`config.mk`:
```
export PLATFORM = ihp-sg13g2
export DESIGN_NAME = nvdla_ctrl_reg_router_flat
export DESIGN_NICKNAME = d
export VERILOG_FILES = /design/src/rtl/nvdla_ctrl_reg_router_if.sv /design/src/rtl/nvdla_ctrl_reg_router.sv /design/src/flat_wrapper.sv
export SDC_FILE = /design/constraint.sdc
export NUM_CORES = 1
export LEC_CHECK = 0
export BUFFER_PORTS_ARGS = -buffer_cell sg13g2_buf_2
export CORE_UTILIZATION = 35
export CTS_BUF_LIST = sg13g2_buf_2 sg13g2_buf_4 sg13g2_buf_8
export CTS_CLUSTER_DIAMETER = 30
export DETAILED_ROUTE_END_ITERATION = 7
export GPL_ROUTABILITY_DRIVEN = 1
export MAX_ROUTING_LAYER = Metal4
export PLACE_DENSITY_LB_ADDON = 0.12
export SLEW_MARGIN = 20
export SYNTH_ARGS = -nofsm -noshare
export SYNTH_HDL_FRONTEND = slang
export SYNTH_SLANG_ARGS = --single-unit
```
`constraint.sdc`:
```
create_clock -name ap_clk -period 5.5 [get_ports ap_clk]
set_input_delay 1.375 -clock ap_clk [delete_from_list [all_inputs] [get_ports ap_clk]]
set_output_delay 1.375 -clock ap_clk [all_outputs]
set_load 0.05 [all_outputs]
```
`src/rtl/nvdla_ctrl_reg_router_if.sv`:
```
`default_nettype none
// ============================================================================
// Module      : nvdla_ctrl_reg_router_if
// Description : AXI-lite bundle (AW/W/B/AR/R) with master and slave views.
// Revision    : 1.0 - initial release
// ============================================================================
interface nvdla_ctrl_reg_router_if #(
  parameter int ADDR_W = 32,
  parameter int DATA_W = 32
);
  logic [ADDR_W-1:0]   awaddr;
  logic                awvalid;
  logic                awready;
  logic [DATA_W-1:0]   wdata;
  logic [DATA_W/8-1:0] wstrb;
  logic                wvalid;
  logic                wready;
  logic [1:0]          bresp;
  logic                bvalid;
  logic                bready;
  logic [ADDR_W-1:0]   araddr;
  logic                arvalid;
  logic                arready;
  logic [DATA_W-1:0]   rdata;
  logic [1:0]          rresp;
  logic                rvalid;
  logic                rready;

  modport master (
    output awaddr, awvalid, input awready,
    output wdata, wstrb, wvalid, input wready,
    input  bresp, bvalid, output bready,
    output araddr, arvalid, input arready,
    input  rdata, rresp, rvalid, output rready
  );

  modport slave (
    input  awaddr, awvalid, output awready,
    input  wdata, wstrb, wvalid, output wready,
    output bresp, bvalid, input bready,
    input  araddr, arvalid, output arready,
    output rdata, rresp, rvalid, input rready
  );
endinterface
`default_nettype wire

```
`src/rtl/nvdla_ctrl_reg_router.sv`:
```
`default_nettype none
// ============================================================================
// Module      : nvdla_ctrl_reg_router
// Description : AXI-lite control front end. Low window hits local action
//               registers, everything above is forwarded to the NVDLA CSB
//               port with the window offset removed. One access in flight.
//               Also turns the NVDLA interrupt level into the SNAP
//               raise/hold/ack interrupt handshake.
// Revision    : 1.0 - initial release
// ============================================================================
module nvdla_ctrl_reg_router #(
  parameter int          ADDR_W         = 32,
  parameter int          DATA_W         = 32,
  parameter logic [31:0] LOCAL_SPAN     = 32'h100,
  parameter int          INT_BITS       = 3,
  parameter int          CONTEXT_BITS   = 8,
  parameter logic [31:0] ACTION_TYPE    = 32'h00000006,
  parameter logic [31:0] ACTION_VERSION = 32'h00000000
) (
  input  wire logic                    ap_clk,
  input  wire logic                    ap_rst,
  nvdla_ctrl_reg_router_if.slave       s_axi,
  nvdla_ctrl_reg_router_if.master      m_axi,
  input  wire logic                    nvdla_intr,
  output logic                         interrupt,
  output logic [INT_BITS-2:0]          interrupt_src,
  output logic [CONTEXT_BITS-1:0]      interrupt_ctx,
  input  wire logic                    interrupt_ack
);

  localparam logic [ADDR_W-1:0] c_LOCAL_SPAN = ADDR_W'(LOCAL_SPAN);

  typedef enum logic [3:0] {
    IDLE, L_WR, L_RD, F_WR, F_WR_B, F_RD, F_RD_R, S_B, S_R
  } state_t;

  state_t                   r_state, w_state_nxt;
  logic [ADDR_W-1:0]        r_addr;
  logic [DATA_W-1:0]        r_wdata;
  logic [DATA_W/8-1:0]      r_wstrb;
  logic [DATA_W-1:0]        r_rdata;
  logic [1:0]               r_resp;
  logic                     r_aw_done, r_w_done;
  logic                     r_int_en, r_pending;
  logic [CONTEXT_BITS-1:0]  r_ctx;
  logic                     r_intr_s, r_intr_d;

  logic                     w_wr_acc, w_rd_acc;
  logic                     w_s_awready, w_s_arready, w_s_bvalid, w_s_rvalid;
  logic                     w_m_awvalid, w_m_wvalid, w_m_bready, w_m_arvalid, w_m_rready;
  logic [DATA_W-1:0]        w_local_rdata;
  logic                     w_intr_edge;

  // State register; async reset drops any transaction in flight
  always_ff @(posedge ap_clk or posedge ap_rst) begin
    if (ap_rst) r_state <= IDLE;
    else        r_state <= w_state_nxt;
  end

  // Next-state and handshake decode; readies are also held low during reset
  always_comb begin
    w_state_nxt = r_state;
    w_wr_acc    = 1'b0;
    w_rd_acc    = 1'b0;
    w_s_awready = 1'b0;
    w_s_arready = 1'b0;
    w_s_bvalid  = 1'b0;
    w_s_rvalid  = 1'b0;
    w_m_awvalid = 1'b0;
    w_m_wvalid  = 1'b0;
    w_m_bready  = 1'b0;
    w_m_arvalid = 1'b0;
    w_m_rready  = 1'b0;
    case (r_state)
      IDLE: begin
        if (!ap_rst && s_axi.awvalid && s_axi.wvalid) begin
          // A complete write pair beats a read in the same cycle
          w_s_awready = 1'b1;
          w_wr_acc    = 1'b1;
          w_state_nxt = (s_axi.awaddr < c_LOCAL_SPAN) ? L_WR : F_WR;
        end else if (!ap_rst && s_axi.arvalid) begin
          w_s_arready = 1'b1;
          w_rd_acc    = 1'b1;
          w_state_nxt = (s_axi.araddr < c_LOCAL_SPAN) ? L_RD : F_RD;
        end
      end
      L_WR: w_state_nxt = S_B;
      L_RD: w_state_nxt = S_R;
      F_WR: begin
        w_m_awvalid = !r_aw_done;
        w_m_wvalid  = !r_w_done;
        if ((r_aw_done || m_axi.awready) && (r_w_done || m_axi.wready))
          w_state_nxt = F_WR_B;
      end
      F_WR_B: begin
        w_m_bready = 1'b1;
        if (m_axi.bvalid) w_state_nxt = S_B;
      end
      F_RD: begin
        w_m_arvalid = 1'b1;
        if (m_axi.arready) w_state_nxt = F_RD_R;
      end
      F_RD_R: begin
        w_m_rready = 1'b1;
        if (m_axi.rvalid) w_state_nxt = S_R;
      end
      S_B: begin
        w_s_bvalid = 1'b1;
        if (s_axi.bready) w_state_nxt = IDLE;
      end
      S_R: begin
        w_s_rvalid = 1'b1;
        if (s_axi.rready) w_state_nxt = IDLE;
      end
      default: w_state_nxt = IDLE;
    endcase
  end

  // Local register read mux; unmapped offsets read zero
  always_comb begin
    w_local_rdata = '0;
    if (r_addr == ADDR_W'(32'h00))      w_local_rdata = DATA_W'({r_int_en, r_pending});
    else if (r_addr == ADDR_W'(32'h04)) w_local_rdata = DATA_W'(r_int_en);
    else if (r_addr == ADDR_W'(32'h08)) w_local_rdata = DATA_W'(r_ctx);
    else if (r_addr == ADDR_W'(32'h10)) w_local_rdata = DATA_W'(ACTION_TYPE);
    else if (r_addr == ADDR_W'(32'h14)) w_local_rdata = DATA_W'(ACTION_VERSION);
  end

  // Request latch, downstream handshake tracking, local writes, response capture
  always_ff @(posedge ap_clk or posedge ap_rst) begin
    if (ap_rst) begin
      r_addr    <= '0;
      r_wdata   <= '0;
      r_wstrb   <= '0;
      r_rdata   <= '0;
      r_resp    <= 2'b00;
      r_aw_done <= 1'b0;
      r_w_done  <= 1'b0;
      r_int_en  <= 1'b0;
      r_ctx     <= '0;
    end else begin
      if (w_wr_acc) begin
        r_addr    <= s_axi.awaddr;
        r_wdata   <= s_axi.wdata;
        r_wstrb   <= s_axi.wstrb;
        r_aw_done <= 1'b0;
        r_w_done  <= 1'b0;
      end
      if (w_rd_acc) r_addr <= s_axi.araddr;
      if (w_m_awvalid && m_axi.awready) r_aw_done <= 1'b1;
      if (w_m_wvalid && m_axi.wready)   r_w_done  <= 1'b1;
      if (r_state == L_WR) begin
        r_resp <= 2'b00;
        if (r_addr == ADDR_W'(32'h04)) r_int_en <= r_wdata[0];
        if (r_addr == ADDR_W'(32'h08)) r_ctx    <= r_wdata[CONTEXT_BITS-1:0];
      end
      if (r_state == L_RD) begin
        r_resp  <= 2'b00;
        r_rdata <= w_local_rdata;
      end
      if (r_state == F_WR_B && m_axi.bvalid) r_resp <= m_axi.bresp;
      if (r_state == F_RD_R && m_axi.rvalid) begin
        r_rdata <= m_axi.rdata;
        r_resp  <= m_axi.rresp;
      end
    end
  end

  // Interrupt: registered edge detect; a fresh edge outranks a same-cycle ack
  always_ff @(posedge ap_clk or posedge ap_rst) begin
    if (ap_rst) begin
      r_intr_s  <= 1'b0;
      r_intr_d  <= 1'b0;
      r_pending <= 1'b0;
    end else begin
      r_intr_s <= nvdla_intr;
      r_intr_d <= r_intr_s;
      if (w_intr_edge && r_int_en) r_pending <= 1'b1;
      else if (interrupt_ack)      r_pending <= 1'b0;
    end
  end

  assign w_intr_edge   = r_intr_s & ~r_intr_d;
  assign interrupt     = r_pending;
  assign interrupt_ctx = r_ctx;
  assign interrupt_src = '0;

  assign s_axi.awready = w_s_awready;
  assign s_axi.wready  = w_s_awready;
  assign s_axi.arready = w_s_arready;
  assign s_axi.bvalid  = w_s_bvalid;
  assign s_axi.bresp   = r_resp;
  assign s_axi.rvalid  = w_s_rvalid;
  assign s_axi.rresp   = r_resp;
  assign s_axi.rdata   = r_rdata;

  // Downstream payloads are only driven while their request is outstanding
  assign m_axi.awvalid = w_m_awvalid;
  assign m_axi.awaddr  = (r_state == F_WR) ? (r_addr - c_LOCAL_SPAN) : '0;
  assign m_axi.wvalid  = w_m_wvalid;
  assign m_axi.wdata   = (r_state == F_WR) ? r_wdata : '0;
  assign m_axi.wstrb   = (r_state == F_WR) ? r_wstrb : '0;
  assign m_axi.bready  = w_m_bready;
  assign m_axi.arvalid = w_m_arvalid;
  assign m_axi.araddr  = (r_state == F_RD) ? (r_addr - c_LOCAL_SPAN) : '0;
  assign m_axi.rready  = w_m_rready;

endmodule
`default_nettype wire

```
`src/flat_wrapper.sv`:
```
// flat-port wrapper written by rule: the top's interface ports become plain ports
module nvdla_ctrl_reg_router_flat 
#(
  parameter int          ADDR_W         = 32,
  parameter int          DATA_W         = 32,
  parameter logic [31:0] LOCAL_SPAN     = 32'h100,
  parameter int          INT_BITS       = 3,
  parameter int          CONTEXT_BITS   = 8,
  parameter logic [31:0] ACTION_TYPE    = 32'h00000006,
  parameter logic [31:0] ACTION_VERSION = 32'h00000000
)
  (ap_clk, ap_rst, nvdla_intr, interrupt, interrupt_src, interrupt_ctx, interrupt_ack, s_axi_awaddr, s_axi_awvalid, s_axi_awready, s_axi_wdata, s_axi_wstrb, s_axi_wvalid, s_axi_wready, s_axi_bresp, s_axi_bvalid, s_axi_bready, s_axi_araddr, s_axi_arvalid, s_axi_arready, s_axi_rdata, s_axi_rresp, s_axi_rvalid, s_axi_rready, m_axi_awaddr, m_axi_awvalid, m_axi_awready, m_axi_wdata, m_axi_wstrb, m_axi_wvalid, m_axi_wready, m_axi_bresp, m_axi_bvalid, m_axi_bready, m_axi_araddr, m_axi_arvalid, m_axi_arready, m_axi_rdata, m_axi_rresp, m_axi_rvalid, m_axi_rready);
  nvdla_ctrl_reg_router_if #(.ADDR_W(ADDR_W), .DATA_W(DATA_W)) s_axi_i ();
  nvdla_ctrl_reg_router_if #(.ADDR_W(ADDR_W), .DATA_W(DATA_W)) m_axi_i ();
  input  wire logic ap_clk;
  input  wire logic ap_rst;
  input  wire logic nvdla_intr;
  output logic interrupt;
  output logic [INT_BITS-2:0] interrupt_src;
  output logic [CONTEXT_BITS-1:0] interrupt_ctx;
  input  wire logic interrupt_ack;
  input wire logic [$bits(s_axi_i.awaddr)-1:0] s_axi_awaddr;
  input wire logic [$bits(s_axi_i.awvalid)-1:0] s_axi_awvalid;
  output wire logic [$bits(s_axi_i.awready)-1:0] s_axi_awready;
  input wire logic [$bits(s_axi_i.wdata)-1:0] s_axi_wdata;
  input wire logic [$bits(s_axi_i.wstrb)-1:0] s_axi_wstrb;
  input wire logic [$bits(s_axi_i.wvalid)-1:0] s_axi_wvalid;
  output wire logic [$bits(s_axi_i.wready)-1:0] s_axi_wready;
  output wire logic [$bits(s_axi_i.bresp)-1:0] s_axi_bresp;
  output wire logic [$bits(s_axi_i.bvalid)-1:0] s_axi_bvalid;
  input wire logic [$bits(s_axi_i.bready)-1:0] s_axi_bready;
  input wire logic [$bits(s_axi_i.araddr)-1:0] s_axi_araddr;
  input wire logic [$bits(s_axi_i.arvalid)-1:0] s_axi_arvalid;
  output wire logic [$bits(s_axi_i.arready)-1:0] s_axi_arready;
  output wire logic [$bits(s_axi_i.rdata)-1:0] s_axi_rdata;
  output wire logic [$bits(s_axi_i.rresp)-1:0] s_axi_rresp;
  output wire logic [$bits(s_axi_i.rvalid)-1:0] s_axi_rvalid;
  input wire logic [$bits(s_axi_i.rready)-1:0] s_axi_rready;
  output wire logic [$bits(m_axi_i.awaddr)-1:0] m_axi_awaddr;
  output wire logic [$bits(m_axi_i.awvalid)-1:0] m_axi_awvalid;
  input wire logic [$bits(m_axi_i.awready)-1:0] m_axi_awready;
  output wire logic [$bits(m_axi_i.wdata)-1:0] m_axi_wdata;
  output wire logic [$bits(m_axi_i.wstrb)-1:0] m_axi_wstrb;
  output wire logic [$bits(m_axi_i.wvalid)-1:0] m_axi_wvalid;
  input wire logic [$bits(m_axi_i.wready)-1:0] m_axi_wready;
  input wire logic [$bits(m_axi_i.bresp)-1:0] m_axi_bresp;
  input wire logic [$bits(m_axi_i.bvalid)-1:0] m_axi_bvalid;
  output wire logic [$bits(m_axi_i.bready)-1:0] m_axi_bready;
  output wire logic [$bits(m_axi_i.araddr)-1:0] m_axi_araddr;
  output wire logic [$bits(m_axi_i.arvalid)-1:0] m_axi_arvalid;
  input wire logic [$bits(m_axi_i.arready)-1:0] m_axi_arready;
  input wire logic [$bits(m_axi_i.rdata)-1:0] m_axi_rdata;
  input wire logic [$bits(m_axi_i.rresp)-1:0] m_axi_rresp;
  input wire logic [$bits(m_axi_i.rvalid)-1:0] m_axi_rvalid;
  output wire logic [$bits(m_axi_i.rready)-1:0] m_axi_rready;
  assign s_axi_i.awaddr = s_axi_awaddr;
  assign s_axi_i.awvalid = s_axi_awvalid;
  assign s_axi_awready = s_axi_i.awready;
  assign s_axi_i.wdata = s_axi_wdata;
  assign s_axi_i.wstrb = s_axi_wstrb;
  assign s_axi_i.wvalid = s_axi_wvalid;
  assign s_axi_wready = s_axi_i.wready;
  assign s_axi_bresp = s_axi_i.bresp;
  assign s_axi_bvalid = s_axi_i.bvalid;
  assign s_axi_i.bready = s_axi_bready;
  assign s_axi_i.araddr = s_axi_araddr;
  assign s_axi_i.arvalid = s_axi_arvalid;
  assign s_axi_arready = s_axi_i.arready;
  assign s_axi_rdata = s_axi_i.rdata;
  assign s_axi_rresp = s_axi_i.rresp;
  assign s_axi_rvalid = s_axi_i.rvalid;
  assign s_axi_i.rready = s_axi_rready;
  assign m_axi_awaddr = m_axi_i.awaddr;
  assign m_axi_awvalid = m_axi_i.awvalid;
  assign m_axi_i.awready = m_axi_awready;
  assign m_axi_wdata = m_axi_i.wdata;
  assign m_axi_wstrb = m_axi_i.wstrb;
  assign m_axi_wvalid = m_axi_i.wvalid;
  assign m_axi_i.wready = m_axi_wready;
  assign m_axi_i.bresp = m_axi_bresp;
  assign m_axi_i.bvalid = m_axi_bvalid;
  assign m_axi_bready = m_axi_i.bready;
  assign m_axi_araddr = m_axi_i.araddr;
  assign m_axi_arvalid = m_axi_i.arvalid;
  assign m_axi_i.arready = m_axi_arready;
  assign m_axi_i.rdata = m_axi_rdata;
  assign m_axi_i.rresp = m_axi_rresp;
  assign m_axi_i.rvalid = m_axi_rvalid;
  assign m_axi_rready = m_axi_i.rready;
  nvdla_ctrl_reg_router #(.ADDR_W(ADDR_W), .DATA_W(DATA_W), .LOCAL_SPAN(LOCAL_SPAN), .INT_BITS(INT_BITS), .CONTEXT_BITS(CONTEXT_BITS), .ACTION_TYPE(ACTION_TYPE), .ACTION_VERSION(ACTION_VERSION)) u_core (.ap_clk(ap_clk), .ap_rst(ap_rst), .s_axi(s_axi_i), .m_axi(m_axi_i), .nvdla_intr(nvdla_intr), .interrupt(interrupt), .interrupt_src(interrupt_src), .interrupt_ctx(interrupt_ctx), .interrupt_ack(interrupt_ack));
endmodule
```
==> flow_summary.toml, run 1 <==
[run_status]
status = "finished, violations left"
violations = "fanout limit"

[timing]
hold_viol = 0
fin_tns_setup_ps = 0
maxSlewViolCount = 0
finalCritPeriodShare = 0.691
maxSlewHeadroom = 0.741
layout_setup_ws_ps = 1700
final.min_clock_period_ps = 3800
max_clock_freq_mhz = 263
tightest_slew_ps = 649
holdWs_ps = 213
drv_fanout = 1
grt_setup_unrepaired = "false"
finalSetupViolCount = 0
finalClockSkew_ps = 3.78

[final_layout]
seqCellArea_sq_um = 5880
fillerInstances = 1868
multiInputGateArea_sq_um = 4530
layout.nets = 1175
drive_gt1_frac = 0.350
areaGrowthSynthToFinish_pct = 35.6
antenna_cells = 0

[min_path]
hold_class = "register to register"

[grt]
grt_pass1_vias = 6291
grt_max_degree = 17
grt.overflow.total = 0
grt_pass1_wl_um = 44800
grt_use_total = 0.122
antenna_found_initial = 0

[synth]
syn_area_per_cell_sq_um = 17.0
yosys.area.top_type = "dfrbpq_1"
synth-seq-cells = 120
synth_flop_cell = "dfrbpq_1"
yosys_warnings = 1
synth.area.top_cells = "dfrbpq_1, mux2_1, a22oi_1"
yosys.area.top_type_share = 0.528
syn_area_sq_um = 11100
ys_types = 34
yosysSeqAreaShare = 0.528
synthCells = 655

[routing]
postRouteAntennaNets = 0
routed_wirelength_um = 31100
drtIter0Drc = 316
wl_per_cell_um = 30.2
viasPerCell = 5.66
metal4_length_um = 352
dr.pass1.iters = 4
metal3WireLength_um = 14600
vias = 5834
drc_errors = 0
metal2Wirelength_um = 16200

[clock_tree]
ctsHoldBuffers = 0
clock-sinks = 120
cts_buffer_depth = 3
cts_max_level = 5
post_cts_resized = 0
postCtsSetupRepairBufs = 0
cts_root_buf = "buf_8"
clk_latency_ps = 300
path_clk_slew_ps = 20
cts_tree = "built"
cts-buffers-inserted = 49

[critical_path]
critPathArrivalTime_ps = 2430
crit_path_start_kind = "primary input"
crit_path_end_kind = "output pin"
worstPathRequired_ps = 4120
critical_path_class = "primary input to output pin"
crit_path_max_fanout = 8

[placement]
port_buffers = 304
gp_congestion = 0.755
pre_cts_slack_ps = 1690
place_hpwl_um = 25900

[floorplan]
die_x_um = 213
taps = 0
start_util = 0.360
fp.dieH_um = 213
die_area_sq_um = 45500
row_count = 46
core_area_sq_um = 31000
io_pins = 307

[power]
ir_drop_v = 0.00566
p_leak_nw = 1080
power-per-cell-area_nw_per_um2 = 261

[run]
drv_cap = 0
==> through the flow <==
stage | std cells | util | cell area, sq um | power (mW)
after floorplan | 656 | - | 11100 | 2.63
after global placement | 974 | 0.449 | 13900 | 3.00
after detailed placement | 974 | 0.449 | 13900 | 3.00
after CTS | 1031 | 0.488 | 15100 | 3.97
after global routing | 1031 | 0.488 | 15100 | 4.13
final | 1031 | 0.488 | 15100 | 3.94
==> per-layer routing <==
metal,GRT usage,up-vias,part of all wire
Metal1,-,3076,-
Metal2,0.206,2695,0.52
Metal3,0.151,63,0.47
Metal4,0,0,0.011
Metal5,-,-,0
==> synthesized netlist by cell type, types with 5 or more instances <==
master,instances
a21o_1,8
a21oi_1,6
a22oi_1,68
and2_1,55
buf_1,30
buf_2,16
dfrbpq_1,120
inv_1,47
mux2_1,45
nand2_1,75
nand2b_1,8
nand3_1,5
nand4_1,6
nor2_1,65
nor2b_1,6
nor3_1,12
nor4_1,22
o21ai_1,16
xnor2_1,11
xor2_1,8
==> critical path, stage by stage <==
cell and delay, ps:
buf_2 60, inv_2 90, and3_1 180, nand2_1 270, inv_2 90, buf_1 160
buf_2 190
==> where the power goes <==
part,switching [mW],internal [mW],total [mW]
Clock,0.296,0.654,0.951
Sequential,0.170,1.65,1.82
Combinational,0.763,0.401,1.16
==> cell usage in the layout, fill, tap and decap left out, types with 11 or more instances in the layout <==
cell,instances
o21ai_1,16
nor4_1,22
nand2_1,75
dfrbpq_1,120
a22oi_1,68
nor3_1,12
nor2_1,65
and2_1,55
buf_8,49
buf_2,304
inv_1,54
buf_1,64
mux2_1,45
xnor2_1,11
==> flip-flops by register name, indices dropped and copies added (netlist names), 2 cells and up <==
name and count:
u_core.r_addr 32, u_core.r_wdata 32, u_core.s_axi.rdata 32, u_core.interrupt_ctx 8, u_core.r_state 4, u_core.r_wstrb 4, u_core.s_axi.bresp 2
==> layout make-up <==
class,instances,area share
clock buffers,49,0.0765
clock inverters,8,0.00288
inverters,48,0.0175
multi-input cells,436,0.300
flip-flops and latches,120,0.389
tie cells,2,0.000961
repair buffers,368,0.213
==> final timing paths <==
kind | from | endpoint | slack, ps | cells after the start
min in group asynchronous | ap_rst | u_core.r_addr[22] | 1370 | 2
max in group asynchronous | ap_rst | u_core.s_axi.rdata[28] | 2960 | 7
min reg2reg | u_core.r_intr_s | u_core.r_intr_d | 210 | 0
min | u_core.r_intr_s | u_core.r_intr_d | 210 | 0
max | ap_rst | s_axi_wready | 1700 | 7
max reg2reg | u_core.r_state[1] | u_core.r_wstrb[0] | 3530 | 9
==> cell families (layout without fill, tap and decap cells) <==
kind of cell	count (synthesis)	after routing	synth area share
muxes	45	45	0.0733
other	1	2	0.000652
AOI/OAI and AO/OA	102	102	0.0985
buffers and inverters	98	473	0.0650
xor gates and xnor gates	19	19	0.0248
and+or+nand+nor	270	270	0.210
DFF	120	120	0.528
Note: power is estimated with default switching activity, not from simulation.
==> run 2: changes to the inputs <==
Clock period 5.5 ns to 3.8 ns, I/O delays scaled along.
==> flow_summary.toml, run 2 (synthesis gave the netlist of run 1 again) <==
[run_status]
status = "finished, violations left"
violations = "fanout limit"

[clock_tree]
postCtsSetupRepairBufs = 0
cts_root_buf = "buf_8"
cts_tree = "built"
cts_max_level = 5
clk_latency_ps = 300
cts_buffer_depth = 3
clock-sinks = 120
post_cts_resized = 0
path_clk_slew_ps = 20
ctsHoldBuffers = 0
cts-buffers-inserted = 49

[floorplan]
die_area_sq_um = 45500
fp.dieH_um = 213
io_pins = 307
core_area_sq_um = 31000
start_util = 0.360
die_x_um = 213
row_count = 46
taps = 0

[timing]
final.min_clock_period_ps = 2990
maxSlewHeadroom = 0.767
maxSlewViolCount = 0
grt_setup_unrepaired = "false"
finalSetupViolCount = 0
drv_fanout = 1
max_clock_freq_mhz = 334
tightest_slew_ps = 585
fin_tns_setup_ps = 0
layout_setup_ws_ps = 805
hold_viol = 0
finalClockSkew_ps = 5.33
finalCritPeriodShare = 0.788

[run]
drv_cap = 0

[min_path]
hold_class = "register to register"

[routing]
drc_errors = 0
postRouteAntennaNets = 0
viasPerCell = 5.61
vias = 5797
metal3WireLength_um = 15500
metal4_length_um = 413
drtIter0Drc = 258
dr.pass1.iters = 4
metal2Wirelength_um = 15500
wl_per_cell_um = 30.3
routed_wirelength_um = 31400

[critical_path]
cpMaxStageDelayCell = "nand3b_1"
worstPathRequired_ps = 2850
critPathArrivalTime_ps = 2040
crit_path_max_incr_delay_ps = 310
cp_cell_sequence = "nor4_2 > nand3b_1 > buf_1 > nand2b_1 > nor4_1 > xnor2_1 > nor2_1 > buf_2"
critical_path_class = "register to output pin"
crit_path_max_fanout = 7
crit_path_end_kind = "output pin"
crit_path_start_kind = "register"

[final_layout]
layout.nets = 1178
antenna_cells = 0
drive_gt1_frac = 0.349
final_cell_mix = "buf_2, dfrbpq_1, nand2_1"
areaGrowthSynthToFinish_pct = 35.9
fillerInstances = 1863
final_common_cell = "buf_2"

[power]
power_frac_clock = 0.241
power-per-cell-area_nw_per_um2 = 376
p_sw_frac = 0.311
p_seq_frac = 0.465
p_comb_frac = 0.294
p_leak_nw = 1080
p_int_mw = 3.92
p_sw_mw = 1.77
ir_drop_v = 0.00956

[grt]
grt_use_total = 0.124
grt.overflow.total = 0
grt_pass1_wl_um = 45500
grt_pass1_vias = 6425
antenna_found_initial = 0
grt_max_degree = 17

[placement]
pre_cts_slack_ps = 831
place_hpwl_um = 26000
port_buffers = 304
gp_congestion = 0.749
run 2: cell types whose count changed in the layout (fill, tap and decap cells not counted):
cell and delta:
buf_1 +3, inv_2 -1, inv_4 +1
run 2: routing by layer:
layer / track usage / part of all wire
Metal2: 0.204 / 0.49
Metal3: 0.159 / 0.49
Metal4: 0 / 0.013
Metal5: - / 0
run 2: critical path: cells and delay by family, from the launching register on:
family | cells | cell delay, ps
AND/OR/NAND/NOR | 5 | 950
flip-flops | 1 | 270
buffers and inverters | 2 | 340
XOR/XNOR | 1 | 180
run 2: power groups by stage:
stage               clock network (mW)  logic [mW]  registers (mW)
floorplan                            0        1.07            2.74
global placement                     0        1.68            2.67
detailed placement                   0        1.70            2.66
CTS                               1.40        1.69            2.66
global route                      1.46        1.82            2.70
finish                            1.37        1.67            2.65
run 2: stage by stage:
stage / instance area [sq um] / power (mW) / cells / utilization / hold WS [ps]
after floorplan: 11200 / 3.81 / 656 / - / 193
after global placement: 13900 / 4.35 / 977 / 0.450 / 201
after detailed placement: 13900 / 4.36 / 977 / 0.450 / 201
after CTS: 15100 / 5.75 / 1034 / 0.489 / 212
after global routing: 15100 / 5.99 / 1034 / 0.489 / 213
final: 15100 / 5.70 / 1034 / 0.489 / 208
run 2: area by class of cell:
| cell class | instances | area [sq um] | area share |
|---|---|---|---|
| Multi-Input combinational cell | 436 | 4530 | 0.299 |
| Clock buffer | 49 | 1160 | 0.0764 |
| Tie cell | 2 | 14.5 | 0.000959 |
| Clock inverter | 8 | 43.5 | 0.00288 |
| Inverter | 48 | 269 | 0.0177 |
| Sequential cell | 120 | 5880 | 0.388 |
| Timing Repair Buffer | 371 | 3240 | 0.214 |
run 2: path summary, 6_finish.rpt:
path                                         from                     end  slack [ps]  depth (start not counted)
max in group asynchronous                  ap_rst  u_core.s_axi.rdata[25]        1740                          7
worst min register to register    u_core.r_intr_s         u_core.r_intr_d         210                          0
min in group asynchronous                  ap_rst       u_core.r_state[1]         880                          2
worst max register to register  u_core.r_state[0]      u_core.r_wdata[21]        1720                          9
worst max-delay path             u_core.r_addr[8]        m_axi_araddr[24]         810                          8
worst min-delay path              u_core.r_intr_s         u_core.r_intr_d         210                          0
==> run 3: changes to the inputs <==
Clock period 3.8 ns to 2.5 ns, I/O delays scaled along.
==> flow_summary.toml, run 3 (synthesis gave the netlist of run 1 again) <==
[grt]
grt_pass1_vias = 6508
grt_max_degree = 17
grt.overflow.total = 0
grt_pass1_wl_um = 46100
antenna_found_initial = 0
grt_use_total = 0.126

[timing]
grt_setup_unrepaired = "false"
drv_fanout = 1
fin_tns_setup_ps = 0
max_clock_freq_mhz = 427
tightest_slew_ps = 411
hold_viol = 0
finalCritPeriodShare = 0.936
finalClockSkew_ps = 5.31
finalSetupViolCount = 0
maxSlewViolCount = 0
maxSlewHeadroom = 0.836
final.min_clock_period_ps = 2340

[placement]
place_hpwl_um = 26500
gp_congestion = 0.750
port_buffers = 304

[clock_tree]
cts-buffers-inserted = 49
cts_root_buf = "buf_8"
path_clk_slew_ps = 20
cts_max_level = 5
cts_tree = "built"
cts_buffer_depth = 3
clk_latency_ps = 300
ctsHoldBuffers = 0
clock-sinks = 120

[run]
drv_cap = 0

[power]
ir_drop_v = 0.00894
p_leak_nw = 1070
p_total_mw = 8.73
power-per-cell-area_nw_per_um2 = 571

[routing]
drtIter0Drc = 299
viasPerCell = 5.65
routed_wirelength_um = 32000
wl_per_cell_um = 30.7
drc_errors = 0
postRouteAntennaNets = 0
vias = 5901
dr.pass1.iters = 4

[floorplan]
io_pins = 307
die_x_um = 213
row_count = 46
fp.dieH_um = 213
die_area_sq_um = 45500
core_area_sq_um = 31000
start_util = 0.360
taps = 0

[critical_path]
worstPathRequired_ps = 1880
crit_path_start_kind = "register"
crit_path_end_kind = "output pin"
crit_path_max_fanout = 7
critical_path_class = "register to output pin"
critPathArrivalTime_ps = 1710

[final_layout]
areaGrowthSynthToFinish_pct = 37.2
final_common_cell = "buf_2"
fillerInstances = 1857
antenna_cells = 0
final_cell_mix = "buf_2, dfrbpq_1, nand2_1"
drive_gt1_frac = 0.354
layout.nets = 1188

[run_status]
status = "finished, violations left"
violations = "fanout limit"

[min_path]
hold_class = "register to register"
run 3: cell count changes in the layout (fill, tap and decap cells not counted), moves of 2 or more:
cell,before,now
buf_1,67,73
nor3_1,12,10
nor3_2,0,2
nor4_1,22,20
nor4_2,4,6
buf_4,0,4
run 3: path summary, 6_finish.rpt:
check	from	endpoint	slack [ps]	depth (start not counted)
worst min register to register	u_core.r_intr_s	u_core.r_intr_d	210	0
max in group asynchronous	ap_rst	u_core.s_axi.rdata[17]	820	7
worst min-delay path	u_core.r_intr_s	u_core.r_intr_d	210	0
min in group asynchronous	ap_rst	u_core.r_addr[5]	710	3
worst max register to register	u_core.r_addr[9]	u_core.interrupt_ctx[4]	770	8
worst max-delay path	u_core.r_addr[9]	m_axi_awaddr[31]	160	9
run 3: area by class of cell:
class                   instances  area, sq um  area share
flip-flops and latches        120         5880       0.385
clock buffers                  49         1160      0.0756
multi-input cells             436         4570       0.299
tie cells                       2         14.5    0.000950
clock inverters                 8         43.5     0.00285
inverters                      48          276      0.0180
repair buffers                381         3350       0.219
run 3: through the flow:
step | worst slack (ps) | utilization | std cells | hold WS [ps] | cell area, sq um
floorplan | 75.0 | - | 656 | 193 | 11200
global placement | 367 | 0.452 | 984 | 203 | 14000
detailed placement | 328 | 0.452 | 984 | 203 | 14000
CTS | 7.98 | 0.491 | 1041 | 215 | 15200
global route | 23.0 | 0.494 | 1044 | 222 | 15300
finish | 161 | 0.494 | 1044 | 212 | 15300
run 3: where the power goes:
group | internal (mW) | switching (mW)
Sequential | 3.63 | 0.374
Combinational | 0.912 | 1.72
Clock | 1.44 | 0.655
run 3: critical path: stages, from the launching register on:
cell and delay (ps):
dfrbpq_1 210, nor4_2 200, nand3b_1 130, buf_4 100, buf_2 110, nor4_2 140
nand2_1 110, xor2_1 170, nor2_1 90, buf_4 150
run 3: layer usage:
layer | GRT usage | routed length (um)
Metal2 | 0.213 | 16000
Metal4 | 0 | 731
Metal3 | 0.156 | 15300
Metal5 | - | 0
run 3: timing repair:
action                     CTS  global route
setup buffers                0             3
setup endpoints to repair    0            23
resized for setup            0             8
